This design was run with a modified .lib file in place of the original IHP SG13G2 PDK's. Gate delays, capacitances and power were changed (see the excerpt below), so these are not the results of the original IHP SG13G2. The PDK's .lef, .gds and wire RC files are unchanged.

**config.mk**
```make
export PLATFORM = ihp-sg13g2
export DESIGN_NAME = rx_lane_arb
export DESIGN_NICKNAME = d
export VERILOG_FILES = /design/src/rtl/rx_lane_arb.sv
export SDC_FILE = /design/constraint.sdc
export NUM_CORES = 1
export LEC_CHECK = 0
export ABC_CLOCK_PERIOD_IN_PS = 2400
export BUFFER_PORTS_ARGS = -buffer_cell sg13g2_buf_2
export CORE_ASPECT_RATIO = 1.5
export CORE_MARGIN = 30
export CORE_UTILIZATION = 50
export DETAILED_ROUTE_END_ITERATION = 16
export LIB_FILES = /design/modified/sg13g2_stdcell_typ_1p20V_25C.lib
export PLACE_DENSITY_LB_ADDON = 0.25
export REMOVE_ABC_BUFFERS = 1
export SLEW_MARGIN = 20
export SYNTH_ARGS = -nofsm -noshare
export SYNTH_HDL_FRONTEND = slang
export SYNTH_HIERARCHICAL = 1
export SYNTH_SLANG_ARGS = --single-unit
```
**constraint.sdc**
```tcl
create_clock -name clk -period 2.4 [get_ports clk]
set_clock_uncertainty 0.2 [all_clocks]
set_input_delay 0.48 -clock clk [delete_from_list [all_inputs] [get_ports clk]]
set_output_delay 0.48 -clock clk [all_outputs]
set_load 0.1 [all_outputs]
```
**src/rtl/rx_lane_arb.sv**
```systemverilog
// rx_lane_arb -- four-lane round-robin write arbiter into a double-buffered
// frame memory.
//
// Each lane holds req/last/wdata until granted. The winning lane gets a burst
// of up to BURST beats. The burst ends early on a beat with last set, or in
// the first cycle the owner drops req. Every burst is followed by one IDLE
// bubble. A frame_sync pulse is remembered until the arbiter is next in IDLE.
// Then a one-cycle SWAP flips the write bank, hands the finished bank to the
// reader, and clears all lane pointers.
//
// Ports:
//   clk, rstn          clock, asynchronous active-low reset
//   req[3:0]           per-lane write request
//   last[3:0]          per-lane end-of-line marker (qualified by req)
//   wdata[4*DW-1:0]    per-lane pixel data, lane i at [i*DW +: DW]
//   frame_sync         single-cycle frame boundary pulse
//   gnt[3:0]           one-hot grant, only while bursting
//   mem_we/addr/wdata  registered write port, addr = {wr_bank, lane, ptr}
//   wr_bank, rd_bank   bank being written / last completed bank
//   frame_done         one-cycle pulse coinciding with the bank flip
//   stat_beats         (RX_ARB_STATS_EN only) previous-frame beat count per lane
//
// Optional feature macro: RX_ARB_STATS_EN

// Per-lane write pointer, plus the optional beat counter.
module rx_lane_arb_lane #(
  parameter int PW = 14
) (
  input  logic          clk,
  input  logic          rstn,
  input  logic          inc,
  input  logic          clr,
  output logic [PW-1:0] ptr
`ifdef RX_ARB_STATS_EN
  ,
  output logic [15:0]   stat
`endif
);
  // The pointer wraps naturally at 2^PW.
  always_ff @(posedge clk or negedge rstn)
    if (!rstn)    ptr <= '0;
    else if (clr) ptr <= '0;
    else if (inc) ptr <= ptr + 1'b1;

`ifdef RX_ARB_STATS_EN
  logic [15:0] live;
  always_ff @(posedge clk or negedge rstn)
    if (!rstn) begin
      live <= '0;
      stat <= '0;
    end else if (clr) begin
      stat <= live;
      live <= '0;
    end else if (inc && live != 16'hFFFF) begin
      live <= live + 16'd1;
    end
`endif
endmodule

module rx_lane_arb #(
  parameter int DW    = 24,
  parameter int AW    = 17,
  parameter int BURST = 8
) (
  input  logic                 clk,
  input  logic                 rstn,
  input  logic [3:0]           req,
  input  logic [3:0]           last,
  input  logic [4*DW-1:0]      wdata,
  input  logic                 frame_sync,
  output logic [3:0]           gnt,
  output logic                 mem_we,
  output logic [AW-1:0]        mem_addr,
  output logic [DW-1:0]        mem_wdata,
  output logic                 wr_bank,
  output logic                 rd_bank,
  output logic                 frame_done
`ifdef RX_ARB_STATS_EN
  ,
  output logic [3:0][15:0]     stat_beats
`endif
);
  localparam int PW = AW - 3;

  typedef enum logic [1:0] {S_IDLE, S_BURST, S_SWAP} state_t;

  state_t               state, state_nx;
  logic [1:0]           owner, last_owner, pick;
  logic [7:0]           beats;
  logic                 sync_pend, any_sync, xfer, burst_end;
  logic [3:0][DW-1:0]   wd;
  logic [3:0][PW-1:0]   ptr;
  logic [3:0]           inc;

  assign wd        = wdata;
  assign any_sync  = sync_pend | frame_sync;
  assign xfer      = (state == S_BURST) && req[owner];
  assign burst_end = xfer && ((beats == 8'(BURST - 1)) || last[owner]);

  // Round-robin search from last_owner+1 upward. The loop runs downward so
  // that the nearest requesting lane is the one left in pick.
  always_comb begin
    pick = last_owner;
    for (int k = 4; k >= 1; k--)
      if (req[last_owner + 2'(k)]) pick = last_owner + 2'(k);
  end

  always_comb begin
    state_nx = state;
    gnt      = '0;
    case (state)
      S_IDLE:  if (any_sync) state_nx = S_SWAP;
               else if (|req) state_nx = S_BURST;
      S_BURST: begin
        gnt[owner] = 1'b1;
        if (!req[owner] || burst_end) state_nx = S_IDLE;
      end
      S_SWAP:  state_nx = S_IDLE;
      default: state_nx = S_IDLE;
    endcase
  end

  always_ff @(posedge clk or negedge rstn)
    if (!rstn) begin
      state      <= S_IDLE;
      owner      <= 2'd0;
      last_owner <= 2'd3;
      beats      <= '0;
      sync_pend  <= 1'b0;
      wr_bank    <= 1'b0;
      rd_bank    <= 1'b1;
      frame_done <= 1'b0;
      mem_we     <= 1'b0;
      mem_addr   <= '0;
      mem_wdata  <= '0;
    end else begin
      state      <= state_nx;
      mem_we     <= xfer;
      frame_done <= (state == S_SWAP);
      if (xfer) begin
        mem_addr  <= {wr_bank, owner, ptr[owner]};
        mem_wdata <= wd[owner];
        beats     <= beats + 8'd1;
      end
      if (state == S_IDLE && !any_sync && |req) begin
        owner      <= pick;
        last_owner <= pick;
        beats      <= '0;
      end
      // A sync landing in the SWAP cycle itself is kept for the next frame.
      if (state == S_SWAP) begin
        rd_bank   <= wr_bank;
        wr_bank   <= ~wr_bank;
        sync_pend <= frame_sync;
      end else if (frame_sync) begin
        sync_pend <= 1'b1;
      end
    end

  for (genvar i = 0; i < 4; i++) begin : g_lane
    assign inc[i] = xfer && (owner == 2'(i));
    rx_lane_arb_lane #(.PW(PW)) u_lane (
      .clk  (clk),
      .rstn (rstn),
      .inc  (inc[i]),
      .clr  (state == S_SWAP),
      .ptr  (ptr[i])
`ifdef RX_ARB_STATS_EN
      ,
      .stat (stat_beats[i])
`endif
    );
  end
endmodule

```
**ihp-sg13g2_excerpts/config.mk**
```make
# Some lines of ihp-sg13g2/config.mk
# The design's config.mk overrides what is set with ?=.
export DONT_USE_CELLS += \
sg13g2_lgcp_1 \
sg13g2_sighold \
sg13g2_slgcp_1 \
sg13g2_dfrbp_2
export MIN_ROUTING_LAYER    ?= Metal2
export MAX_ROUTING_LAYER    ?= Metal5
```
**ihp-sg13g2_excerpts/tech.lef**
```lef
# Some lines of ihp-sg13g2/lef/sg13g2_tech.lef
LAYER Metal1
  TYPE ROUTING ;
  DIRECTION HORIZONTAL ;
  PITCH 0.42 ;
  WIDTH 0.16 ;
END Metal1
LAYER Metal2
  TYPE ROUTING ;
  DIRECTION VERTICAL ;
  PITCH 0.48 ;
  WIDTH 0.20 ;
END Metal2
LAYER Metal3
  TYPE ROUTING ;
  DIRECTION HORIZONTAL ;
  PITCH 0.42 ;
  WIDTH 0.20 ;
END Metal3
LAYER Metal4
  TYPE ROUTING ;
  DIRECTION VERTICAL ;
  PITCH 0.48 ;
  WIDTH 0.20 ;
END Metal4
LAYER Metal5
  TYPE ROUTING ;
  DIRECTION HORIZONTAL ;
  PITCH 0.42 ;
  WIDTH 0.20 ;
END Metal5
# Some lines of ihp-sg13g2/lef/sg13g2_stdcell.lef
SITE CoreSite
  CLASS CORE ;
  SIZE 0.48 BY 3.78 ;
END CoreSite
```
**ihp-sg13g2_excerpts/setRC.tcl**
```tcl
# Some lines of ihp-sg13g2/setRC.tcl
# Resistance in kohm and capacitance in pF, per um of wire. Final timing uses extracted values instead.
set_layer_rc -layer Metal2 -resistance 2.53519E-03 -capacitance 1.69121E-04
set_layer_rc -layer Metal3 -resistance 1.54329E-03 -capacitance 1.82832E-04
set_layer_rc -layer Metal4 -resistance 6.31424E-04 -capacitance 1.66454E-04
set_layer_rc -layer Metal5 -resistance 6.84051E-04 -capacitance 8.57431E-05
set_wire_rc -signal -resistance 2.07259E-03 -capacitance 1.73072E-04
set_wire_rc -clock -resistance 2.48603E-03 -capacitance 1.44812E-04
```
**ihp-sg13g2_excerpts/modified/cells.lib**
```liberty
/* modified .lib (not the original values) */
/* An excerpt, not the whole library; the values are the modified ones that the flow read. It holds,
   for a selection of cell families, the type with the most total area after synthesis of the first
   run. Some cells of the worst setup path after synthesis of the first run are included. Delay
   tables are given for some arcs of that path, cut to the rows and columns near its slews and
   loads. Further tables are examples, with their first few index points only. Everything else is
   left out. */
/* /design/modified/sg13g2_stdcell_typ_1p20V_25C.lib (modified) */
library (sg13g2_stdcell_typ_1p20V_25C) {
  delay_model : table_lookup;
  capacitive_load_unit (1,pf);
  leakage_power_unit : "1pW";
  time_unit : "1ns";
  voltage_unit : "1V";
  nom_voltage : 1.2;
  power_lut_template (POWER_7x7ds1) {
    variable_1 : input_transition_time;
    variable_2 : total_output_net_capacitance;
  }
  lu_table_template (TIMING_DELAY_7x7ds1) {
    variable_1 : input_net_transition;
    variable_2 : total_output_net_capacitance;
  }
  power_lut_template (passive_POWER_7x1ds1) {
    variable_1 : input_transition_time;
  }
  cell (sg13g2_a21oi_1) {
    area : 9.072;
    cell_leakage_power : 84.713;
    pin (Y) {
      direction : "output";
      function : "!((A1*A2)+B1)";
      timing () {
        related_pin : "A1";
        timing_sense : negative_unate;
        timing_type : combinational;
        cell_rise (TIMING_DELAY_7x7ds1) {
          index_1 ("0.0186, 0.0966");
          index_2 ("0.001, 0.0234");
          values ( \
            "0.0666125, 0.253758", \
            "0.10316, 0.29985" \
          );
        }
      }
    }
    pin (A1) {
      direction : "input";
      capacitance : 0.00364684;
    }
    pin (A2) {
      direction : "input";
      capacitance : 0.00368988;
    }
    pin (B1) {
      direction : "input";
      capacitance : 0.00348273;
    }
  }
  cell (sg13g2_and3_1) {
    area : 12.7008;
    cell_leakage_power : 95.3303;
    pin (X) {
      direction : "output";
      function : "(A*B*C)";
      timing () {
        related_pin : "A";
        timing_sense : positive_unate;
        timing_type : combinational;
        cell_rise (TIMING_DELAY_7x7ds1) {
          index_1 ("0.0186, 0.0966");
          index_2 ("0.001, 0.0234");
          values ( \
            "0.131255, 0.241642", \
            "0.177682, 0.288814" \
          );
        }
      }
    }
    pin (A) {
      direction : "input";
      capacitance : 0.00296679;
    }
    pin (B) {
      direction : "input";
      capacitance : 0.00294186;
    }
    pin (C) {
      direction : "input";
      capacitance : 0.0029513;
    }
  }
  cell (sg13g2_buf_2) {
    area : 9.072;
    pin (X) {
      direction : "output";
      function : "A";
      timing () {
        related_pin : "A";
        timing_sense : positive_unate;
        timing_type : combinational;
        cell_rise (TIMING_DELAY_7x7ds1) {
          index_1 ("0.0966, 0.174, 0.3294");
          index_2 ("0.078, 0.1296, 0.216");
          values ( \
            "0.281394, 0.37846, 0.540683", \
            "0.316188, 0.413374, 0.575654", \
            "0.368264, 0.464885, 0.626738" \
          );
        }
      }
    }
    pin (A) {
      direction : "input";
      capacitance : 0.0024621;
    }
  }
  cell (sg13g2_buf_4) {
    area : 14.5152;
    pin (X) {
      direction : "output";
      function : "A";
      timing () {
        related_pin : "A";
        timing_sense : positive_unate;
        timing_type : combinational;
        cell_rise (TIMING_DELAY_7x7ds1) {
          index_1 ("0.0186, 0.0966, 0.174");
          index_2 ("0.001, 0.0936, 0.156");
          values ( \
            "0.0956646, 0.197737, 0.257167", \
            "0.151959, 0.255628, 0.314748", \
            "0.191793, 0.298801, 0.357693" \
          );
        }
      }
    }
    pin (A) {
      direction : "input";
      capacitance : 0.00348002;
    }
  }
  cell (sg13g2_buf_8) {
    area : 23.5872;
    cell_leakage_power : 304.784;
    pin (X) {
      direction : "output";
      function : "A";
    }
    pin (A) {
      direction : "input";
      capacitance : 0.00805183;
    }
  }
  cell (sg13g2_dfrbpq_1) {
    area : 48.9888;
    cell_leakage_power : 316.52;
    pin (Q) {
      direction : "output";
      function : "IQ";
      timing () {
        related_pin : "CLK";
        timing_sense : non_unate;
        timing_type : rising_edge;
        cell_rise (TIMING_DELAY_7x7ds1) {
          index_1 ("0.0186, 0.0966, 0.174");
          index_2 ("0.001, 0.0234");
          values ( \
            "0.198516, 0.281376", \
            "0.246231, 0.329822", \
            "0.278831, 0.362268" \
          );
        }
      }
    }
    pin (CLK) {
      direction : "input";
      capacitance : 0.00332362;
      internal_power () {
        rise_power (passive_POWER_7x1ds1) {
          index_1 ("0.0186, 0.0966, 0.174");
          values ( \
            "0.0175644, 0.0169502, 0.0169922" \
          );
        }
      }
    }
    pin (D) {
      direction : "input";
      capacitance : 0.00170354;
    }
    pin (RESET_B) {
      direction : "input";
      capacitance : 0.00610399;
    }
    ff (IQ,IQN) {
      clear : "RESET_B'";
      clocked_on : "CLK";
      next_state : "D";
    }
  }
  cell (sg13g2_inv_1) {
    area : 5.4432;
    cell_leakage_power : 39.062;
    pin (Y) {
      direction : "output";
      function : "!(A)";
      timing () {
        related_pin : "A";
        timing_sense : negative_unate;
        timing_type : combinational;
        cell_fall (TIMING_DELAY_7x7ds1) {
          index_1 ("0.174, 0.3294, 0.6408");
          index_2 ("0.001, 0.0234");
          values ( \
            "0.0680492, 0.205058", \
            "0.0863569, 0.273834", \
            "0.111465, 0.375424" \
          );
        }
      }
    }
    pin (A) {
      direction : "input";
      capacitance : 0.00295347;
    }
  }
  cell (sg13g2_mux4_1) {
    area : 38.1024;
    cell_leakage_power : 269.685;
    pin (X) {
      direction : "output";
      function : "(A0*(!S0*!S1))+(A1*(S0*!S1))+(A2*(!S0*S1))+(A3*(S0*S1))";
      timing () {
        related_pin : "A0";
        timing_sense : positive_unate;
        timing_type : combinational;
        cell_rise (TIMING_DELAY_7x7ds1) {
          index_1 ("0.0186, 0.0966");
          index_2 ("0.001, 0.0234, 0.039");
          values ( \
            "0.126494, 0.199801, 0.241171", \
            "0.15681, 0.230242, 0.271627" \
          );
        }
      }
      internal_power () {
        related_pin : "S1";
        rise_power (POWER_7x7ds1) {
          index_1 ("0.0186, 0.0966");
          index_2 ("0.001, 0.0234, 0.039");
          values ( \
            "0.0139806, 0.0145431, 0.014629", \
            "0.0145322, 0.0152135, 0.0152582" \
          );
        }
      }
    }
    pin (A0) {
      direction : "input";
      capacitance : 0.00311629;
    }
    pin (A1) {
      direction : "input";
      capacitance : 0.00309091;
    }
    pin (A2) {
      direction : "input";
      capacitance : 0.00311478;
    }
    pin (A3) {
      direction : "input";
      capacitance : 0.00318395;
    }
    pin (S0) {
      direction : "input";
      capacitance : 0.00923863;
    }
    pin (S1) {
      direction : "input";
      capacitance : 0.00562022;
    }
  }
  cell (sg13g2_nand2_1) {
    area : 7.2576;
    cell_leakage_power : 46.31;
    pin (Y) {
      direction : "output";
      function : "!(A*B)";
      timing () {
        related_pin : "A";
        timing_sense : negative_unate;
        timing_type : combinational;
        cell_rise (TIMING_DELAY_7x7ds1) {
          index_1 ("0.0186, 0.0966");
          index_2 ("0.001, 0.0234, 0.039");
          values ( \
            "0.0240811, 0.0920719, 0.137902", \
            "0.0463279, 0.137284, 0.184748" \
          );
        }
      }
    }
    pin (A) {
      direction : "input";
      capacitance : 0.00352083;
    }
    pin (B) {
      direction : "input";
      capacitance : 0.00363331;
    }
  }
  cell (sg13g2_nor2_1) {
    area : 7.2576;
    cell_leakage_power : 38.1448;
    pin (Y) {
      direction : "output";
      function : "!(A+B)";
      internal_power () {
        related_pin : "B";
        rise_power (POWER_7x7ds1) {
          index_1 ("0.0186, 0.0966");
          index_2 ("0.001, 0.0234, 0.039");
          values ( \
            "0.00234026, 0.00277798, 0.00278061", \
            "0.00225287, 0.00251261, 0.00254983" \
          );
        }
      }
    }
    pin (A) {
      direction : "input";
      capacitance : 0.00325353;
    }
    pin (B) {
      direction : "input";
      capacitance : 0.00312339;
    }
  }
  cell (sg13g2_nor3_1) {
    area : 9.072;
    pin (Y) {
      direction : "output";
      function : "!(A+B+C)";
      timing () {
        related_pin : "B";
        timing_sense : negative_unate;
        timing_type : combinational;
        cell_rise (TIMING_DELAY_7x7ds1) {
          index_1 ("0.0186, 0.0966, 0.174, 0.3294");
          index_2 ("0.0648, 0.108");
          values ( \
            "1.00511, 1.60501", \
            "1.05252, 1.65349", \
            "1.095, 1.69607", \
            "1.18148, 1.78277" \
          );
        }
      }
    }
    pin (A) {
      direction : "input";
      capacitance : 0.00322175;
    }
    pin (B) {
      direction : "input";
      capacitance : 0.00323382;
    }
    pin (C) {
      direction : "input";
      capacitance : 0.00310167;
    }
  }
  cell (sg13g2_o21ai_1) {
    area : 9.072;
    cell_leakage_power : 81.0496;
    pin (Y) {
      direction : "output";
      function : "!((A1+A2)*B1)";
      timing () {
        related_pin : "A1";
        timing_sense : negative_unate;
        timing_type : combinational;
        cell_rise (TIMING_DELAY_7x7ds1) {
          index_1 ("0.0186, 0.0966, 0.174");
          index_2 ("0.001, 0.0234");
          values ( \
            "0.0855571, 0.286243", \
            "0.122046, 0.327721", \
            "0.145772, 0.363219" \
          );
        }
      }
    }
    pin (A1) {
      direction : "input";
      capacitance : 0.00340527;
    }
    pin (A2) {
      direction : "input";
      capacitance : 0.00337401;
    }
    pin (B1) {
      direction : "input";
      capacitance : 0.00324173;
    }
  }
  cell (sg13g2_or3_2) {
    area : 14.5152;
    cell_leakage_power : 122.677;
    pin (X) {
      direction : "output";
      function : "(A+B+C)";
      timing () {
        related_pin : "A";
        timing_sense : positive_unate;
        timing_type : combinational;
        cell_rise (TIMING_DELAY_7x7ds1) {
          index_1 ("0.0186, 0.0966");
          index_2 ("0.001, 0.0468, 0.078");
          values ( \
            "0.101277, 0.201451, 0.261192", \
            "0.160813, 0.261948, 0.321516" \
          );
        }
      }
    }
    pin (A) {
      direction : "input";
      capacitance : 0.00330968;
    }
    pin (B) {
      direction : "input";
      capacitance : 0.00322757;
    }
    pin (C) {
      direction : "input";
      capacitance : 0.00306779;
    }
  }
  cell (sg13g2_xnor2_1) {
    area : 14.5152;
    cell_leakage_power : 130.494;
    pin (Y) {
      direction : "output";
      function : "!(A^B)";
      timing () {
        related_pin : "A";
        timing_sense : non_unate;
        timing_type : combinational;
        cell_rise (TIMING_DELAY_7x7ds1) {
          index_1 ("0.0186, 0.0966");
          index_2 ("0.001, 0.0234");
          values ( \
            "0.0484125, 0.165909", \
            "0.0729246, 0.194539" \
          );
        }
      }
    }
    pin (A) {
      direction : "input";
      capacitance : 0.00668993;
    }
    pin (B) {
      direction : "input";
      capacitance : 0.00605509;
    }
  }
}
```
# results with the modified .lib
# Cells and area after synthesis of the first run, for the excerpt's cell types
# synth_cells_by_type
cell_type	n	total_area_um2
dfrbpq_1	116	5682.7
mux4_1	39	1486.0
nor2_1	55	399.2
a21oi_1	27	244.9
buf_8	10	235.9
o21ai_1	20	181.4
nand2_1	24	174.2
xnor2_1	9	130.6
or3_2	8	116.1
inv_1	19	103.4
buf_4	7	101.6
and3_1	5	63.5
buf_2	4	36.3
nor3_1	4	36.3
other types (17)	215	2846.8
total	562	11839.0

# Slew, load and delay along the worst setup path after synthesis of the first run
# No wires, ideal clock.
# synth_path_start
path_type	reg-to-output
launch_clk_at_ns	0.0000
# synth_path_arcs
cell_type	pins	edges	input_slew_ns	load_cap_pF	arc_delay_ns
dfrbpq_1	CLK -> Q	rise -> rise	0.0000	0.0093	0.2179
buf_4	A -> X	rise -> rise	0.0624	0.0644	0.1978
buf_2	A -> X	rise -> rise	0.1081	0.0808	0.2918
inv_1	A -> Y	rise -> fall	0.2335	0.0168	0.1852
nor3_1	B -> Y	fall -> rise	0.1336	0.1000	1.5626
# synth_path_end
arrival_time_ns	2.4552
required_ns	1.7200
path_slack_ns	-0.7352

# results with the modified .lib
==> metrics, run 1 <==
via count=5290; Ant. Diodes=0; hpwl dp=21300 um; first-pass detailed-route iteration total=5; GRT Overall Usage=~7.6%; clock latency on the worst-skew pair=0.50 ns; pwr dens=802 nW/um2; average vias per placed instance=between 6 and 7; clock tree buffer depth=3; critical-path maximum fanout=7; CP arrival=2.37 ns; DIE AREA=about 46000 um2; Rows=slightly below 50; status=finished, violations left; synthesized flop and latch total=116; gate count after technology mapping=between 500 and 600; global-route wire length before repair=39600 um; grt ovf=0; DRT iter0 DRCs=295; CTS Buf Count=49; max capacitance violation total=0; cells along the critical path=nor2b_1 -> nand3_1 -> nor2_1 -> nand4_1 -> buf_4 -> buf_1 -> or3_2 -> a21oi_1; Final Hold Slack=0.125 ns; Critical-path top delay cell=or3_2; Ys Warns=7; max incr delay on CP=0.29 ns; Fillers=about 1000; syn_area_per_cell=21.1 um2; max-fanout violation count=1; WP buf/inv=2; share of post-route cells with drive strength above 1=32.0%; CTS root buffer=buf_8; final hold violation count=0; Post-Route WL=26700 um; critical path class=register to register; NumNets Final=921; number of global-route vias before repair=5443; delay-heaviest family, CP=simple AND/OR/NAND/NOR gates; maximum VDD drop=roughly 0.011 V; DIE WIDTH=186 um; Final setup violation count=0; Die Span Y=248 um; DRC Markers=0; wire per inst=32.4 um; Reg clk slew, reported paths=roughly 0.030 ns; largest net degree at the start of global routing=17; clock sinks=116; sequential area share after synthesis=48.0%; Synth Cell Area=11800 um2; most common cell after layout, fill and taps aside=buf_2; RSZ-0062 raised after global routing=no; violated checks=fanout limit; Core ar.=23200 um2; Leakage=398 nW; WP data required=2.52 ns; final cycle utilization of the critical path=93.9%; Tapcells=0; Synth-to-Final Area Change=28.6%; Final Power=12.2 mW; Slew HR=77.6%; Final Slew Violations=0; initial core utilization=51.0%; IO Pins=156; crit end category=register; I/O Buffers=155; Fmax achieved=~440 MHz; H-tree levels=5; count of different cell masters after synthesis=31; CTS tree=built; commonest cells after routing, fill and taps aside=buf_2 (168), dfrbpq_1 (115), mux2_1 (73); Detail Route Antenna Nets=0; initial antenna violation count=0; Final min period=2.25 ns; GPL Wtd Cong=approximately 0.61; worst slew pin tran=0.561 ns; Hold/Removal Path Class=primary input to asynchronous set/reset pin; crit path launch type=register
## metrics by stage
step | worst slack (ns) | setup TNS [ns] | util [%] | instances | cell area, um2
after floorplan | -2.15 | -164.03 | - | 524 | 11300
after detailed placement | -0.0380 | -0.117 | 58.1 | 761 | 13500
final | 0.146 | 0 | 65.6 | 824 | 15200
after global routing | 0.00949 | 0 | 65.6 | 824 | 15200
after CTS | 0.00205 | 0 | 65.4 | 822 | 15200
after global placement | 0.00689 | 0 | 58.1 | 761 | 13500
## where the power goes
| part | switching (mW) | internal [mW] |
|---|---|---|
| clock network | 0.799 | 2.81 |
| registers | 0.142 | 4.90 |
| logic | 1.70 | 1.86 |
| total | 2.64 | 9.57 |
## cell usage after synthesis, drive strengths merged
master,n,area share [%]
a21o,6,0.64
a21oi,27,2.1
and2,4,0.31
and3,5,0.54
buf,38,4.2
dfrbpq,116,48
inv,19,0.87
mux2,73,11
mux4,39,13
nand2,24,1.5
nand2b,6,0.46
nand3,18,1.4
nand3b,3,0.32
nand4,13,1.2
nor2,55,3.4
nor2b,26,2.0
nor3,16,2.0
nor4,17,1.7
o21ai,20,1.5
or2,3,0.25
or3,16,1.8
or4,1,0.12
xnor2,9,1.1
xor2,8,0.98
## metal layers
| layer | up-vias | routed length, um | GRT usage, % | share of wire [%] |
|---|---|---|---|---|
| Metal2 | 2476 | 14800 | 20.3 | 55 |
| Metal1 | 2689 | - | - | - |
| Metal3 | 125 | 11100 | 10.9 | 41 |
| Metal4 | 0 | 829 | 0.276 | 3.1 |
| Metal5 | - | 0 | 0 | 0 |
## what timing repair did
action / 4_1_cts / 5_1_grt
hold buffers: 0 / 1
setup endpoints to repair: 1 / 25
gates cloned: 0 / 0
resized for setup: 1 / 5
setup buffers: 0 / 1
endpoints found under the hold margin: 0 / 1
pin swaps: 0 / 2
## final timing paths
kind | startpoint | endpoint | slack (ns) | depth (start not counted)
worst min register to register | mem_addr[2] | mem_addr[2] | 0.17 | 1
worst max register to register | state[0] | g_lane[2].u_lane/ptr[5] | 0.15 | 8
max in group asynchronous | rstn | mem_addr[10] | 1.16 | 3
min in group clk | wdata[65] | mem_wdata[17] | 0.15 | 3
worst max-delay path | state[0] | g_lane[2].u_lane/ptr[5] | 0.15 | 8
worst min-delay path | rstn | owner[1] | 0.12 | 1
## flip-flops by register name (all words and copies together) (netlist names)
name and count:
rd_bank 1, last_owner 2, mem_we 1, sync_pend 1, mem_addr 17, beats 8
wr_bank 1, state 2, g_lane.u_lane/ptr 56, mem_wdata 24, owner 2, frame_done 1
## cell families after synthesis
family	count (synthesis)	synth area share, %
compound gates	53	4.25
buf+inv	57	5.07
xor+xnor	17	2.08
simple gates	207	16.9
mux	112	23.7
flops	116	48.0
## layout make-up
class	instances	area, um2	area share [%]
Sequential cell	116	5680	37.4
Inverter	19	105	0.691
Timing Repair Buffer	239	2180	14.4
Clock buffer	61	1680	11.0
Multi-Input combinational cell	389	5570	36.6
No activity file was read; power rests on OpenSTA's default activity.
==> run 2, diff against run 1 <==
--- a/config.mk
+++ b/config.mk
@@ -17,5 +17,4 @@
 export SLEW_MARGIN = 20
 export SYNTH_ARGS = -nofsm -noshare
 export SYNTH_HDL_FRONTEND = slang
-export SYNTH_HIERARCHICAL = 1
 export SYNTH_SLANG_ARGS = --single-unit
# results with the modified .lib
==> metrics, run 2 <==
Detail Route Antenna Nets=0 (unchanged); CTS tree=built; DIE AREA=46600 um2 (+1.1%); Final min period=2.24 ns (-0.0171 ns); main combinational cell family by area after synthesis=multiplexers; ranking of synthesized cells by area=dfrbpq_1 (47%), mux4_1 (12%), mux2_1 (9.4%), nor2_1 (3.2%), xnor2_1 (2.3%); count of different cell masters after synthesis=31 (unchanged); GPL Wtd Cong=0.638 (+4.0%); CP arrival=1.56 ns (-0.81 ns); NumNets Final=940 (+2.1%); CTS Buf Count=49 (unchanged); GRT Overall Usage=7.93% (+0.31 points); DRC Markers=0 (unchanged); clock sinks=116 (unchanged); maximum VDD drop=0.0132 V (+18%); Post-Route WL=28000 um (+4.7%); Fmax achieved=447 MHz (+0.77%); Rows=50 (+2.0%); mux cell area share after synthesis=21.7% (-2.0 points); Final Slew Violations=0 (unchanged); Commonest cells post-synth=dfrbpq_1 (116), mux2_1 (62), nor2_1 (53); commonest cells after routing, fill and taps aside=buf_2 (161), dfrbpq_1 (114), buf_1 (69); I/O Buffers=155 (unchanged); syn_area_per_cell=19.8 um2 (-5.8%); Final Hold Slack=0.140 ns (+0.0157 ns); worst slew pin tran=0.508 ns (-0.0538 ns); synthesized flop and latch total=116 (unchanged); critical-path maximum fanout=6 (-1); Ys Warns=1 (-6); Fillers=1115 (+7.9%); via count=5466 (+3.3%); final cycle utilization of the critical path=93.2% (-0.71 points); wire per inst=33.2 um (+2.4%); grt ovf=0 (unchanged); Tapcells=0 (unchanged); clock tree buffer depth=3 (unchanged); initial antenna violation count=0 (unchanged); average vias per placed instance=6.48 (+1.0%); Synth Cell Area=12000 um2 (+1.5%); Die Span Y=250 um (+0.58%); initial core utilization=50.4% (-0.64 points); xor/xnor share of the synthesized area=2.42% (+0.33 points); critical path class=register to output port; Leakage=420 nW (+5.5%); Final setup violation count=0 (unchanged); DRT iter0 DRCs=291 (-1.4%); DIE WIDTH=187 um (+0.52%); global-route wire length before repair=41500 um (+4.9%); max capacitance violation total=0 (unchanged); crit end category=output port; Yosys top cell area share=47.3% (-0.72 points); WP data required=1.72 ns (-0.80 ns); post-synthesis compound-gate area fraction=5.12% (+0.87 points); pwr dens=815 nW/um2 (+1.6%); setup ws final=0.163 ns (+0.0171 ns); share of post-route cells with drive strength above 1=28.2% (-3.8 points); Setup WS pre-CTS=0.155 ns (+0.193 ns); ys flop type=dfrbpq_1; violated checks=fanout limit; Most flops, register=g_lane.u_lane.ptr; gate count after technology mapping=606 (+7.8%); clock latency on the worst-skew pair=0.52 ns (+0.02 ns); Core ar.=23900 um2 (+2.8%); Synth-to-Final Area Change=26.9%; Reg clk slew, reported paths=0.03 ns (about the same); Ant. Diodes=0 (unchanged); max FFs per register=56 (unchanged); count leader, synth=dfrbpq_1; Hold/Removal Path Class=primary input to register; most common cell after layout, fill and taps aside=buf_2; simple-gate portion of the synthesized area=17.0% (+0.18 points); sequential area share after synthesis=47.3% (-0.72 points); Synth area leader=dfrbpq_1; Setup TNS=0 ns (unchanged); crit path launch type=register; Slew HR=79.8% (+2.1 points); IO Pins=156 (unchanged); setup bufs post-CTS=0 (unchanged); first-pass detailed-route iteration total=4 (-1); largest net degree at the start of global routing=17 (unchanged); final hold violation count=0 (unchanged); status=finished, violations left; max-fanout violation count=1 (unchanged); hpwl dp=22500 um (+5.6%); CTS root buffer=buf_8; biggest regs=g_lane.u_lane.ptr x56, mem_wdata x24, mem_addr x17; H-tree levels=5 (unchanged); number of global-route vias before repair=5669 (+4.2%)
==> run 2: cell count changes after synthesis, moves of 7 or more <==
cell,change
and2_1,+18
buf_1,+17
buf_2,+7
mux2_1,-11
nand2_1,+11
nor2b_1,-24
nor3_1,+13
nor3_2,-12
or3_2,-8
xnor2_1,+10
xor2_1,-7
==> run 2: power by group <==
group	internal, mW	switching (mW)	total [mW]
Clock	2.81	0.796	3.60
Sequential	4.94	0.156	5.09
Combinational	1.94	1.80	3.74
Total	9.68	2.75	12.4
==> run 2: what timing repair did <==
| action | CTS | global route |
|---|---|---|
| endpoints found under the hold margin | 0 | 1 |
| pin swaps | 0 | 3 |
| hold buffers | 0 | 1 |
| setup endpoints to repair | 4 | 4 |
| gates resized for setup | 2 | 9 |
==> run 2: layer usage <==
metal   wire length (um)  vias up  GRT usage, %  share of wire, %
Metal1                 -     2755             -                 -
Metal5                 0        -             0                 0
Metal2             13900     2600          19.6                50
Metal3             13300      111          12.7                48
Metal4               763        0         0.162               2.7
==> run 2: area by class of cell <==
| type | instances | area [um2] | share of cell area (%) |
|---|---|---|---|
| clock buffers | 61 | 1680 | 11.0 |
| inverters | 24 | 131 | 0.856 |
| multi-input cells | 405 | 5590 | 36.6 |
| repair buffers | 237 | 2180 | 14.3 |
| flip-flops and latches | 116 | 5690 | 37.3 |
==> run 2: through the flow <==
step,instances,power [mW],utilization (%),cell area (um2)
CTS,842,12.4,63.7,15200
floorplan,545,8.55,-,11400
global route,843,12.8,63.9,15300
detailed placement,781,8.85,56.6,13500
finish,843,12.4,63.9,15300
global placement,781,8.79,56.6,13500
==> run 2: final timing paths <==
kind                             start                       to  slack, ns  cells after the start
max                           owner[1]                   gnt[3]       0.16                      4
min                          wdata[25]             mem_wdata[1]       0.14                      3
max reg2reg                   owner[0]            mem_wdata[13]       0.35                      5
min reg2reg                mem_addr[4]              mem_addr[4]       0.17                      1
max in group asynchronous         rstn  g_lane[0].u_lane.ptr[4]       1.17                      3
min in group asynchronous         rstn  g_lane[2].u_lane.ptr[8]       0.33                      2
==> run 2: cell families after synthesis <==
family / count (synthesis)
AND/OR/NAND/NOR: 220
XOR/XNOR: 20
multiplexers: 101
AO/OA/AOI/OAI: 64
flip-flops: 116
buffers and inverters: 85
==> run 2: critical path, cell delays in order, from the launching register on <==
cell,delay [ns]
dfrbpq_2,0.30
nand3b_1,0.14
buf_2,0.20
nor2_2,0.21
buf_16,0.19
==> run 3, diff against run 2 <==
--- a/config.mk
+++ b/config.mk
@@ -12,7 +12,7 @@
 export CORE_UTILIZATION = 50
 export DETAILED_ROUTE_END_ITERATION = 16
 export LIB_FILES = /design/modified/sg13g2_stdcell_typ_1p20V_25C.lib
-export PLACE_DENSITY_LB_ADDON = 0.25
+export PLACE_DENSITY = 0.86
 export REMOVE_ABC_BUFFERS = 1
 export SLEW_MARGIN = 20
 export SYNTH_ARGS = -nofsm -noshare
# results with the modified .lib
==> metrics, run 3 (same netlist as run 2, synthesis figures left out) <==
status=finished, violations left; violated checks=fanout limit; DIE WIDTH=187 um (unchanged); crit path launch type=register; Final Slew Violations=0 (unchanged); I/O Buffers=155 (unchanged); clock latency on the worst-skew pair=0.50 ns (-0.02 ns); Leakage=423 nW (+0.71%); clock tree buffer depth=3 (unchanged); switching part of the total=22.3% (+0.11 points); IO Pins=156 (unchanged); share of post-route cells with drive strength above 1=28.2% (-0.067 points); initial antenna violation count=0 (unchanged); Seq pwr share=40.8% (-0.2 points); CTS Buf Count=49 (unchanged); grt ovf=0 (unchanged); pwr dens=821 nW/um2 (+0.73%); Ant. Diodes=0 (unchanged); Final setup violation count=0 (unchanged); H-tree levels=5 (unchanged); largest net degree at the start of global routing=17 (unchanged); maximum VDD drop=0.0106 V (-20%); Synth-to-Final Area Change=26.4%; final cycle utilization of the critical path=94.1% (+0.89 points); wire per inst=33.0 um (-0.62%); max-fanout violation count=1 (unchanged); Most flops, register=g_lane.u_lane.ptr; Die Span Y=250 um (unchanged); RSZ-0062 raised after global routing=no; max FFs per register=56 (unchanged); Final Power=12.5 mW (+0.35%); Metal4 usage=0.0572% (-0.10 points); commonest cells after routing, fill and taps aside=buf_2 (161), dfrbpq_1 (115), buf_1 (69); Reg clk slew, reported paths=0.03 ns (about the same); Top Usage Layer GRT=Metal2; biggest regs=g_lane.u_lane.ptr x56, mem_wdata x24, mem_addr x17; GRT Overall Usage=7.90% (-0.036 points); P_int=9.70 mW (+0.20%); initial core utilization=50.4% (unchanged); Fmax achieved=443 MHz (-0.94%); DIE AREA=46600 um2 (unchanged); crit end category=output port; Hold/Removal Path Class=primary input to register; Worst Hold Depth=2 (-1); GR Util Metal2=20.3% (+0.73 points); critical path class=register to output port; Switching Power=2.78 mW (+0.84%); post-route cell area=15200 um2 (-0.38%); Slew HR=76.0% (-3.7 points); placement-stage cell area=13500 um2 (-0.20%); DRT iter0 DRCs=348 (+20%); worst slew pin tran=0.601 ns (+0.0934 ns); Final Hold Slack=0.0635 ns (-0.0770 ns); Tapcells=0 (unchanged); Rows=50 (unchanged); global-route wire length before repair=41000 um (-1.2%); setup ws final=0.142 ns (-0.0213 ns); CTS root buffer=buf_8; number of global-route vias before repair=5570 (-1.7%); Post-Route WL=27900 um (-0.38%); via count=5583 (+2.1%); Detail Route Antenna Nets=0 (unchanged); max capacitance violation total=0 (unchanged); NumNets Final=942 (+0.21%); clock sinks=116 (unchanged); combinational power share=30.3% (+0.2 points); DRC Markers=0 (unchanged); critical-path maximum fanout=7 (+1); WP data required=1.72 ns (about the same); hpwl dp=21700 um (-3.7%); CTS tree=built; first-pass detailed-route iteration total=5 (+1); GPL Wtd Cong=0.626 (-1.8%); most common cell after layout, fill and taps aside=buf_2; Core ar.=23900 um2 (unchanged); grt Metal3 use=12.0% (-0.63 points); Final min period=2.26 ns (+0.0213 ns); CP arrival=1.58 ns (+0.02 ns); final hold violation count=0 (unchanged); clock share of power=28.9% (about the same); R2R cell count=6 (+1); average vias per placed instance=6.61 (+1.9%); Setup WS pre-CTS=0.212 ns (+0.0566 ns); Fillers=1096 (-1.7%)
## run 3: changes by cell type in the layout (fill, tap and decap cells not counted), moves of 2 or more
| cell | change |
|---|---|
| buf_8 | +2 |
| nor2_1 | +2 |
| buf_4 | +4 |
| nor2_2 | -2 |
| buf_16 | -3 |
## run 3: timing repair
item | in CTS | in global routing
setup endpoints to repair | 3 | 2
hold buffers | 0 | 0
setup buffers | 1 | 0
resized for setup | 3 | 5
cloned | 0 | 0
## run 3: cell type report
type,instances,area (um2),area share [%]
Sequential cell,116,5680,37.4
Inverter,24,131,0.859
Multi-Input combinational cell,405,5580,36.7
Clock buffer,61,1680,11.0
Timing Repair Buffer,239,2130,14.0
## run 3: power by group through the flow
stage	Combinational [mW]	Clock, mW	Sequential, mW
after global placement	3.72	0	5.12
final	3.78	3.61	5.10
after floorplan	2.37	0	6.19
after global routing	3.92	3.73	5.12
after CTS	3.78	3.63	5.10
after detailed placement	3.75	0	5.14
## run 3: worst paths after layout
| path | startpoint | to | slack, ns |
|---|---|---|---|
| max | owner[0] | gnt[1] | 0.14 |
| min | frame_sync | sync_pend | 0.06 |
| max reg2reg | state[0] | g_lane[2].u_lane.ptr[5] | 0.17 |
| min reg2reg | mem_addr[5] | mem_addr[5] | 0.17 |
| max in group asynchronous | rstn | g_lane[0].u_lane.ptr[7] | 1.16 |
| min in group asynchronous | rstn | last_owner[0] | 0.10 |
## run 3: worst max-delay path, cell delays in order (launching register included)
cell      delay, ns
dfrbpq_2       0.31
buf_2          0.18
inv_1          0.12
nor3_2         0.17
buf_4          0.29
## run 3: metal layers
layer	routed length, um	vias to the layer above
Metal3	12700	192
Metal1	-	2766
Metal5	0	-
Metal2	13800	2625
Metal4	1310	0
## run 3: per-stage QoR
stage               utilization, %  instances  TNS [ns]
global placement              56.5        782         0
finish                        63.7        845         0
global route                  63.7        845         0
floorplan                        -        545   -150.90
CTS                           63.6        845         0
detailed placement            56.5        783         0
